===== src/rtl/sevseg_display_arbiter.sv =====
// Round-robin arbiter sharing one 8-digit seven-segment display, with a minimum dwell per word.
// Optional macro SEVSEG_PREEMPT_EN lets requester 0 (CPU) cut short another requester's dwell.
module sevseg_display_arbiter #(
   parameter int NUM_REQ      = 4,
   parameter int SRC_W        = 2,
   parameter int DWELL_CYCLES = 100000000,
   parameter int CNT_W        = 27
) (
   input  logic                   clk_100MHz,
   input  logic                   rst_n,
   input  logic [NUM_REQ-1:0]     req,
   input  logic [32*NUM_REQ-1:0]  req_data,
   output logic [NUM_REQ-1:0]     ack,
   output logic [31:0]            disp_data,
   output logic                   disp_valid,
   output logic [SRC_W-1:0]       active_src,
   output logic                   busy
);

   typedef enum logic {IDLE, DWELL} state_t;

   localparam logic [CNT_W-1:0] CNT_LOAD = CNT_W'(DWELL_CYCLES - 1);

   state_t             state_q, state_d;
   logic [CNT_W-1:0]   cnt_q, cnt_d;
   logic [SRC_W-1:0]   rr_ptr_q, rr_ptr_d;
   logic [31:0]        disp_data_q, disp_data_d;
   logic               disp_valid_q, disp_valid_d;
   logic [SRC_W-1:0]   active_src_q, active_src_d;
   logic [NUM_REQ-1:0] ack_q, ack_d;
   logic               busy_q, busy_d;

   logic               found;
   logic [SRC_W-1:0]   sel;
   logic               grant;
   logic [SRC_W-1:0]   gnt_src;

   // First set request bit at or above rr_ptr, wrapping modulo NUM_REQ.
   always_comb begin
      found = 1'b0;
      sel   = '0;
      for (int k = 0; k < NUM_REQ; k++) begin
         if (!found && req[(int'(rr_ptr_q) + k) % NUM_REQ]) begin
            found = 1'b1;
            sel   = SRC_W'((int'(rr_ptr_q) + k) % NUM_REQ);
         end
      end
   end

   always_comb begin
      state_d      = state_q;
      cnt_d        = cnt_q;
      rr_ptr_d     = rr_ptr_q;
      disp_data_d  = disp_data_q;
      disp_valid_d = disp_valid_q;
      active_src_d = active_src_q;
      ack_d        = '0;
      busy_d       = busy_q;
      grant        = 1'b0;
      gnt_src      = sel;

      case (state_q)
         IDLE: begin
            grant = found;
         end
         DWELL: begin
            // Expiry cycle arbitrates directly so back-to-back grants have no idle gap.
            if (cnt_q == '0) begin
               grant = found;
               if (!found) begin
                  state_d = IDLE;
                  busy_d  = 1'b0;
               end
            end else begin
               cnt_d = cnt_q - 1'b1;
`ifdef SEVSEG_PREEMPT_EN
               if (req[0] && (active_src_q != '0)) begin
                  grant   = 1'b1;
                  gnt_src = '0;
               end
`endif
            end
         end
         default: state_d = IDLE;
      endcase

      if (grant) begin
         disp_data_d  = req_data[32*gnt_src +: 32];
         active_src_d = gnt_src;
         ack_d        = NUM_REQ'(1) << gnt_src;
         disp_valid_d = 1'b1;
         busy_d       = 1'b1;
         cnt_d        = CNT_LOAD;
         rr_ptr_d     = SRC_W'((int'(gnt_src) + 1) % NUM_REQ);
         state_d      = DWELL;
      end
   end

   always_ff @(posedge clk_100MHz) begin
      if (!rst_n) begin
         state_q      <= IDLE;
         cnt_q        <= '0;
         rr_ptr_q     <= '0;
         disp_data_q  <= '0;
         disp_valid_q <= 1'b0;
         active_src_q <= '0;
         ack_q        <= '0;
         busy_q       <= 1'b0;
      end else begin
         state_q      <= state_d;
         cnt_q        <= cnt_d;
         rr_ptr_q     <= rr_ptr_d;
         disp_data_q  <= disp_data_d;
         disp_valid_q <= disp_valid_d;
         active_src_q <= active_src_d;
         ack_q        <= ack_d;
         busy_q       <= busy_d;
      end
   end

   assign ack        = ack_q;
   assign disp_data  = disp_data_q;
   assign disp_valid = disp_valid_q;
   assign active_src = active_src_q;
   assign busy       = busy_q;

endmodule


===== config.mk =====
export PLATFORM = ihp-sg13g2
export DESIGN_NAME = sevseg_display_arbiter
export DESIGN_NICKNAME = d
export VERILOG_FILES = /design/src/rtl/sevseg_display_arbiter.sv
export SDC_FILE = /design/constraint.sdc
export NUM_CORES = 1
export LEC_CHECK = 0
export BUFFER_PORTS_ARGS = -buffer_cell sg13g2_buf_2
export CAP_MARGIN = 15
export CORE_MARGIN = 17
export CORE_UTILIZATION = 45
export CTS_CLUSTER_DIAMETER = 60
export DETAILED_ROUTE_END_ITERATION = 6
export HOLD_SLACK_MARGIN = 0.15
export PLACE_DENSITY = 0.77
export SKIP_CTS_REPAIR_TIMING = 1
export SKIP_LAST_GASP = 1
export SYNTH_ARGS = -nofsm -noshare
export SYNTH_HDL_FRONTEND = slang
export SYNTH_SLANG_ARGS = --single-unit

===== constraint.sdc =====
create_clock -name clk_100MHz -period 1.3 [get_ports clk_100MHz]
set_input_delay 0.195 -clock clk_100MHz [delete_from_list [all_inputs] [get_ports clk_100MHz]]
set_output_delay 0.195 -clock clk_100MHz [all_outputs]
set_load 0.005 [all_outputs]

# --- Word level (Yosys, flattened, before mapping) ---
# Cells that the tools add are included.
word_totals:
  output_inout_bits: 40
  register_bits: 70
  input_bits: 134
  word_cells: 77
classes:
  n_eq_ne: 2
  n_reduce_logical: 17
  mux: 32
  n_lt_le_gt_ge: 4
  bitwise: 6
  addsub: 5
  shift: 2
op_table:
  columns: ["cell", "n"]
  rows:
  - ["$shiftx 128x8->32", 1]
  - ["$mux 27", 3]
  - ["$logic_not 27->1", 1]
  - ["$sub 27x1->27 const B", 1]
  - ["$mux 1", 20]
  - ["$lt 3x4->1 const B", 3]
  - ["$bmux 1 s2", 4]
  - ["$mux 2", 4]
  - ["$reduce_or 2->1", 4]
  - ["$reduce_and 2->1", 3]
  - ["$add 2x1->2 const B", 2]
  - ["$add 2x2->2 const B", 2]
  - ["$reduce_bool 2->1", 2]
  - ["$shl 1x2->4 const A", 1]
  - ["$and 1x1->1 const A", 3]
  - ["$logic_and 1x1->1", 3]
  - ["$logic_not 1->1", 3]
  - ["$lt 2x3->1 const B", 1]
  - ["$not 1->1", 3]
  - ["$reduce_and 3->1", 1]
  - ["$ne 2x1->1 const B", 1]
  - ["$ne 2x2->1 const B", 1]
  - ["$pmux 1 s2", 1]

# --- Logic depth before layout (Yosys ltp) ---
# Gate-level depths: netlist of the first run.
depth:
  depth_word: 18
  mapped_depth: 10
  depth_no_buf: 6

# --- Least setup slack after synthesis of the first run ---
# Ideal clock, no wire load.
synth_path:
  kind: "flip-flop to flip-flop"
  from: "register rr_ptr_q[1]"
  to: "register disp_data_q[2], in the netlist disp_data[2]"
  path_slack_ps: -47
  t_required_ps: 1174
  setup_ps: 126
  arrival_ps: 1221
  period_less_slack_ps: 1347
  stages_incl_launch_ff: 8
  path_buffers: 2
  cell_sequence: "dfrbpq_1 > mux2_1 > a221oi_1 > buf_4 > buf_2 > mux4_1 > nand2_1 > a21oi_1"
synth_via:
  elab_chain_len: 14
  word_cells_on_any_way: 31
  cone_classes: "add/sub (3); shift (1); mux (21); reduce/logical (6)"
synth_rtl:
  columns: ["element", "line_no", "source"]
  rows:
  - ["from (decl)", "26", "logic [SRC_W-1:0] rr_ptr_q, rr_ptr_d;"]
  - ["from (signal assigned)", "112", "rr_ptr_q <= rr_ptr_d;"]
  - ["branches (longest 14 deep; another with $add 2x1->2)", null, null]
  - ["to (signal assigned)", "113", "disp_data_q <= disp_data_d;"]
  - ["to (decl)", "27", "logic [31:0] disp_data_q, disp_data_d;"]
# Several ways; the timed one is not identified. The select of a mux whose other input is x is not followed.
# A chain may end at the register's enable or synchronous reset.

# --- Final worst setup path of the first run ---
layout_path:
  from: "register rr_ptr_q[1]"
  to: "register disp_data_q[25], in the netlist disp_data[25]"
# Same word-level chain as after synthesis.

==> run metrics, run 1 <==
Distinct cells, synth 34; CTS H-tree depth 4; routed via count 4,065; Hold WS 0.2105 ns; worst-path maximum fanout 5; Initial DRC Count 199; clock share of power 0.258; antenna violations before repair 0; Via-to-Cell Ratio 5.434; CP startpoint kind register; Final min period 1.387 ns; clock latency on the worst-skew pair 0.34 ns; most common cell after layout, fill and taps aside buf_2; Slew @ Worst Pin 0.3696 ns; GRT overflow 0; Tapcells 0; Total Power 6.017 mW; Initial Utilization 0.4690; Synth Flop Type dfrbpq_1; Core Footprint 16,050 µm²; Leak 392.2 nW; Finished Layout Cells 748; clk sinks 70; clk slew on worst S/H paths 0.03 ns; Slew headroom 0.8526; register area 3433 µm²; Layout Nets 874; # port buffers 173; GPL Wtd Cong 0.6833; Worst Skew 0.006048 ns; final hold vios 0; RSZ-0062 raised after global routing yes; area of the multi-input gates 3975 µm²; TritonCTS clock tree built; failing checks fanout limit, setup timing; clock root buffer buf_4; Routed WL per cell 25.55 µm; Post-Place Worst Slack -0.1165 ns; Clock Tree Buf Depth 2; # IOs 174; Flop pwr share 0.527; max-slew violations 0; sum of buffers and inverters on the critical path 2; ratio of cells with drive above 1 in the final layout 0.4184; cells after synthesis 407; # diodes 0; fillers 694; Detailed Route WL 19,110 µm; Tot GR Track Use 0.09329; Worst Setup SP rr_ptr_q[1]; sequential area share after synthesis 0.4556; logic gate share of total power 0.215; Power Density 530.9 nW/µm²; Max-Cap Viols 0; Worst path max stage delay 0.25 ns; Pint 4.817 mW; Worst Path Required 1.51 ns; Post-Syn Area 7526 µm²; synthesized area per cell 18.49 µm²; Yosys warning total 1; slowest stage cell, crit path mux4_1; pins over their fanout limit 1; # rows 33; drt drc 0; Cells after DPL 710; RR Startpoint rr_ptr_q[1]; first-pass GRT wire length 28,020 µm; total CTS buffers 17; Worst EP arrival 1.59 ns; NetSw 1.200 mW; min-delay src req_data[0]; largest net degree at the start of global routing 17; Critical Path Sink Type register; Seq cells post-synth 70; DIE HEIGHT 163.3 µm; Min-Delay Path Class in -> reg; most frequent cells in the layout buf_2 (184), tiehi (70), dfrbpq_1 (68); crit-path leading delay family multiplexers; min setup slack post-route -0.08657 ns; chip width 163.3 µm; fmax 0.7212 GHz; die area 26,680 µm²; post-route ant nets 0; setup TNS -2.349 ns; fin crit share 1.067; Final HPWL DP 15,230 µm; status finished with violations; DRT Pass-1 Iters 4; layout overhead on the synthesized area 50.60%; vias in the first global route 4,217; Setup CP Type reg -> reg; CP Cell Sequence mux2_1, a221oi_1, buf_4, buf_1, mux4_1, nand2_2, a21oi_2; peak supply drop 0.009422 V; switching share of power 0.1995; Final setup viols 58
[final timing paths]
check	depth (start not counted)	slack, ns	to
setup / recovery	7	-0.09	disp_data[25]
hold / removal	4	0.21	disp_data[0]
setup reg to reg	7	-0.09	disp_data[25]
hold reg to reg	2	0.30	disp_data[1]
[worst min-delay path, delay by kind of cell]
kind / cells / cell delay (ns)
muxes: 1 / 0.17
buffers and inverters: 1 / 0.06
AOI/OAI and AO/OA: 1 / 0.05
and+or+nand+nor: 1 / 0.04
[flip-flops by register name, indices dropped and copies added (netlist names)]
name,cells
ack,4
disp_valid,1
busy,1
disp_data,32
cnt_q,27
active_src,2
state_q,1
rr_ptr_q,2
[synth_stat cells, drive strengths merged, types with 3 or more instances]
cell type | number | area (µm²)
inv | 13 | 70.76
mux4 | 32 | 1219
nand2 | 82 | 602.4
and2 | 6 | 56.25
or2 | 3 | 27.22
nor2b | 11 | 99.79
nor4 | 12 | 185.1
nor3 | 22 | 228.6
xnor2 | 7 | 101.6
o21ai | 10 | 90.72
a21oi | 57 | 517.1
nand3 | 4 | 36.29
buf | 30 | 370.1
a221oi | 6 | 87.09
nor2 | 25 | 181.4
dfrbpq | 70 | 3429
mux2 | 3 | 54.43
[metrics by stage]
step / utilization / area (µm²)
after floorplan: - / 8032
after global placement: 0.6346 / 10180
after detailed placement: 0.6346 / 10180
after CTS: 0.6624 / 10630
after global routing: 0.7064 / 11330
final: 0.7064 / 11330
[logic make-up after synthesis]
logic type,Yosys count,share of synthesized area
mux,35,0.1692
other cells,1,0.0009643
flops,70,0.4556
simple gates,175,0.2047
compound gates,75,0.09546
buf+inv,43,0.05858
xor+xnor,8,0.01543
[cell type report]
type,count,area share
Clock buffer,17,0.03458
Clock inverter,10,0.004802
Inverter,13,0.006243
Multi-Input combinational cell,293,0.3507
Sequential cell,70,0.3029
Tie cell,70,0.04482
Timing Repair Buffer,275,0.2560
[power by group through the flow]
| stage | clock [mW] | combinational, mW | sequential [mW] |
|---|---|---|---|
| after global routing | 1.68 | 1.38 | 3.19 |
| after floorplan | 0 | 0.679 | 3.20 |
| final | 1.55 | 1.29 | 3.17 |
| after detailed placement | 0 | 1.14 | 3.20 |
| after global placement | 0 | 1.10 | 3.19 |
| after CTS | 1.58 | 1.14 | 3.17 |
[layer usage]
layer / vias to the layer above / wire [µm] / share of wire / GRT usage
Metal2: 1815 / 10730 / 0.56 / 0.2399
Metal1: 2156 / - / - / -
Metal3: 94 / 7883 / 0.41 / 0.1438
Metal4: 0 / 497 / 0.026 / 0
Metal5: - / 0 / 0 / 0
(Power assumes the default switching activity.)
==> inputs of run 2 (changes only) <==
- clock period: 1.3 -> 1.15 ns (I/O delays scaled with it)
==> run 2 against run 1 <==
Compared with the run above:
- the run still ends with fanout limit, setup timing unresolved
- routed wire length up 5.2%
- count of clock-buffer cells in the layout unchanged
- critical path depth up 2
- die area unchanged
- clock skew down 0.00066 ns
- final cell count up 4.4%
- non-clock buffer count up 33
- worst hold slack worse by 0.013 ns
- critical path type unchanged
- largest power group unchanged
==> run metrics, run 2 (synthesis gave the netlist of run 1 again) <==
Setup CP Type reg -> reg; Finished Layout Cells 781; CP startpoint kind register; worst r2r dst disp_data[18]; Tapcells 0; Initial Utilization 0.4690; status finished with violations; RR Startpoint cnt_q[8]; most frequent cells in the layout buf_2 (190), buf_1 (87), tiehi (70); clock root buffer buf_4; final hold vios 0; fillers 700; clk sinks 70; failing checks fanout limit, setup timing; chip width 163.3 µm; Via-to-Cell Ratio 5.467; largest net degree at the start of global routing 17; Leak 375.3 nW; most common cell after layout, fill and taps aside buf_2; Final HPWL DP 15,720 µm; # IOs 174; GPL Wtd Cong 0.6254; Detailed Route WL 20,110 µm; Clock Tree Buf Depth 2; worst hold path depth 4; pins over their fanout limit 1; DIE HEIGHT 163.3 µm; fin crit share 1.207; WHS Endpoint disp_data[28]; area of the multi-input gates 3961 µm²; WL Metal2 11,150 µm; Worst Path Required 1.35 ns; Slew headroom 0.8466; drt drc 0; Slew @ Worst Pin 0.3847 ns; max reg flops 32; Worst Skew 0.005388 ns; Total Power 6.867 mW; vias in the first global route 4,286; Worst Setup SP cnt_q[8]; Metal4 WL 681 µm; Tot GR Track Use 0.09513; clock latency on the worst-skew pair 0.33 ns; Initial DRC Count 222; Cells after DPL 740; RSZ-0062 raised after global routing yes; antenna violations before repair 0; Max-Cap Viols 0; register area 3435 µm²; CTS H-tree depth 4; # port buffers 173; Layout Nets 907; fmax 0.7203 GHz; Final min period 1.388 ns; post-route ant nets 0; Worst EP arrival 1.59 ns; layout overhead on the synthesized area 53.64%; Metal3 WL 8275 µm; Final setup viols 69; first-pass GRT wire length 28,590 µm; min setup slack post-route -0.2383 ns; total CTS buffers 17; min-delay src req_data[28]; DRT Pass-1 Iters 4; Routed WL per cell 25.75 µm; peak supply drop 0.006138 V; ratio of cells with drive above 1 in the final layout 0.4046; # diodes 0; die area 26,680 µm²; FF-to-FF setup slack -0.24 ns; TritonCTS clock tree built; max-slew violations 0; Min-Delay Path Class in -> reg; clk slew on worst S/H paths 0.03 ns; routed via count 4,270; GRT overflow 0; Core Footprint 16,050 µm²; worst-path maximum fanout 8; # rows 33; Critical Path Sink Type register; Power Density 593.8 nW/µm²; worst r2r path cells 9
-- run 2: area by class of cell --
class / instances / area share
Timing Repair Buffer: 308 / 0.2718
Clock inverter: 10 / 0.004707
Clock buffer: 17 / 0.03389
Sequential cell: 70 / 0.2970
Tie cell: 70 / 0.04394
Inverter: 13 / 0.006120
Multi-Input combinational cell: 293 / 0.3425
-- run 2: per-stage QoR --
stage / instance area, µm² / utilization / hold slack, ns / setup TNS, ns / worst slack (ns)
floorplan: 8174 / - / 0.2571 / -3.412 / -0.08713
global placement: 10410 / 0.6487 / 0.2850 / -9.983 / -0.2296
finish: 11560 / 0.7206 / 0.1975 / -12.17 / -0.2383
detailed placement: 10410 / 0.6487 / 0.2897 / -15.01 / -0.3117
global route: 11560 / 0.7206 / 0.1641 / -19.34 / -0.3484
CTS: 10860 / 0.6765 / 0.03552 / -15.81 / -0.3162
-- run 2: metal layers --
metal	vias to the layer above	GRT usage
Metal1	2224	-
Metal2	1917	0.2432
Metal4	2	0
Metal5	-	0
Metal3	127	0.1478
-- run 2: worst max-delay path, cell delays in order (launching register included) --
cell	delay (ns)
dfrbpq_2	0.19
nor4_2	0.19
nand4_1	0.16
o21ai_1	0.17
buf_1	0.12
nand2_2	0.08
buf_8	0.13
buf_8	0.09
nand2_1	0.07
a21oi_2	0.07
-- run 2: worst max-delay path by stage --
stage	endpoint	slack, ns	cells past startpoint
6_report	disp_data[18]	-0.24	9
5_1_grt	disp_data[18]	-0.35	8
4_1_cts	disp_data[12]	-0.32	7
3_5_place_dp	disp_data[21]	-0.31	7
3_3_place_gp	disp_data[12]	-0.23	7
2_1_floorplan	active_src[1]	-0.09	9
-- run 2: report_power, final --
group / internal (mW) / total (mW) / switching, mW
registers: 3.52 / 3.59 / 0.0713
logic: 0.876 / 1.51 / 0.635
clock network: 1.07 / 1.77 / 0.693
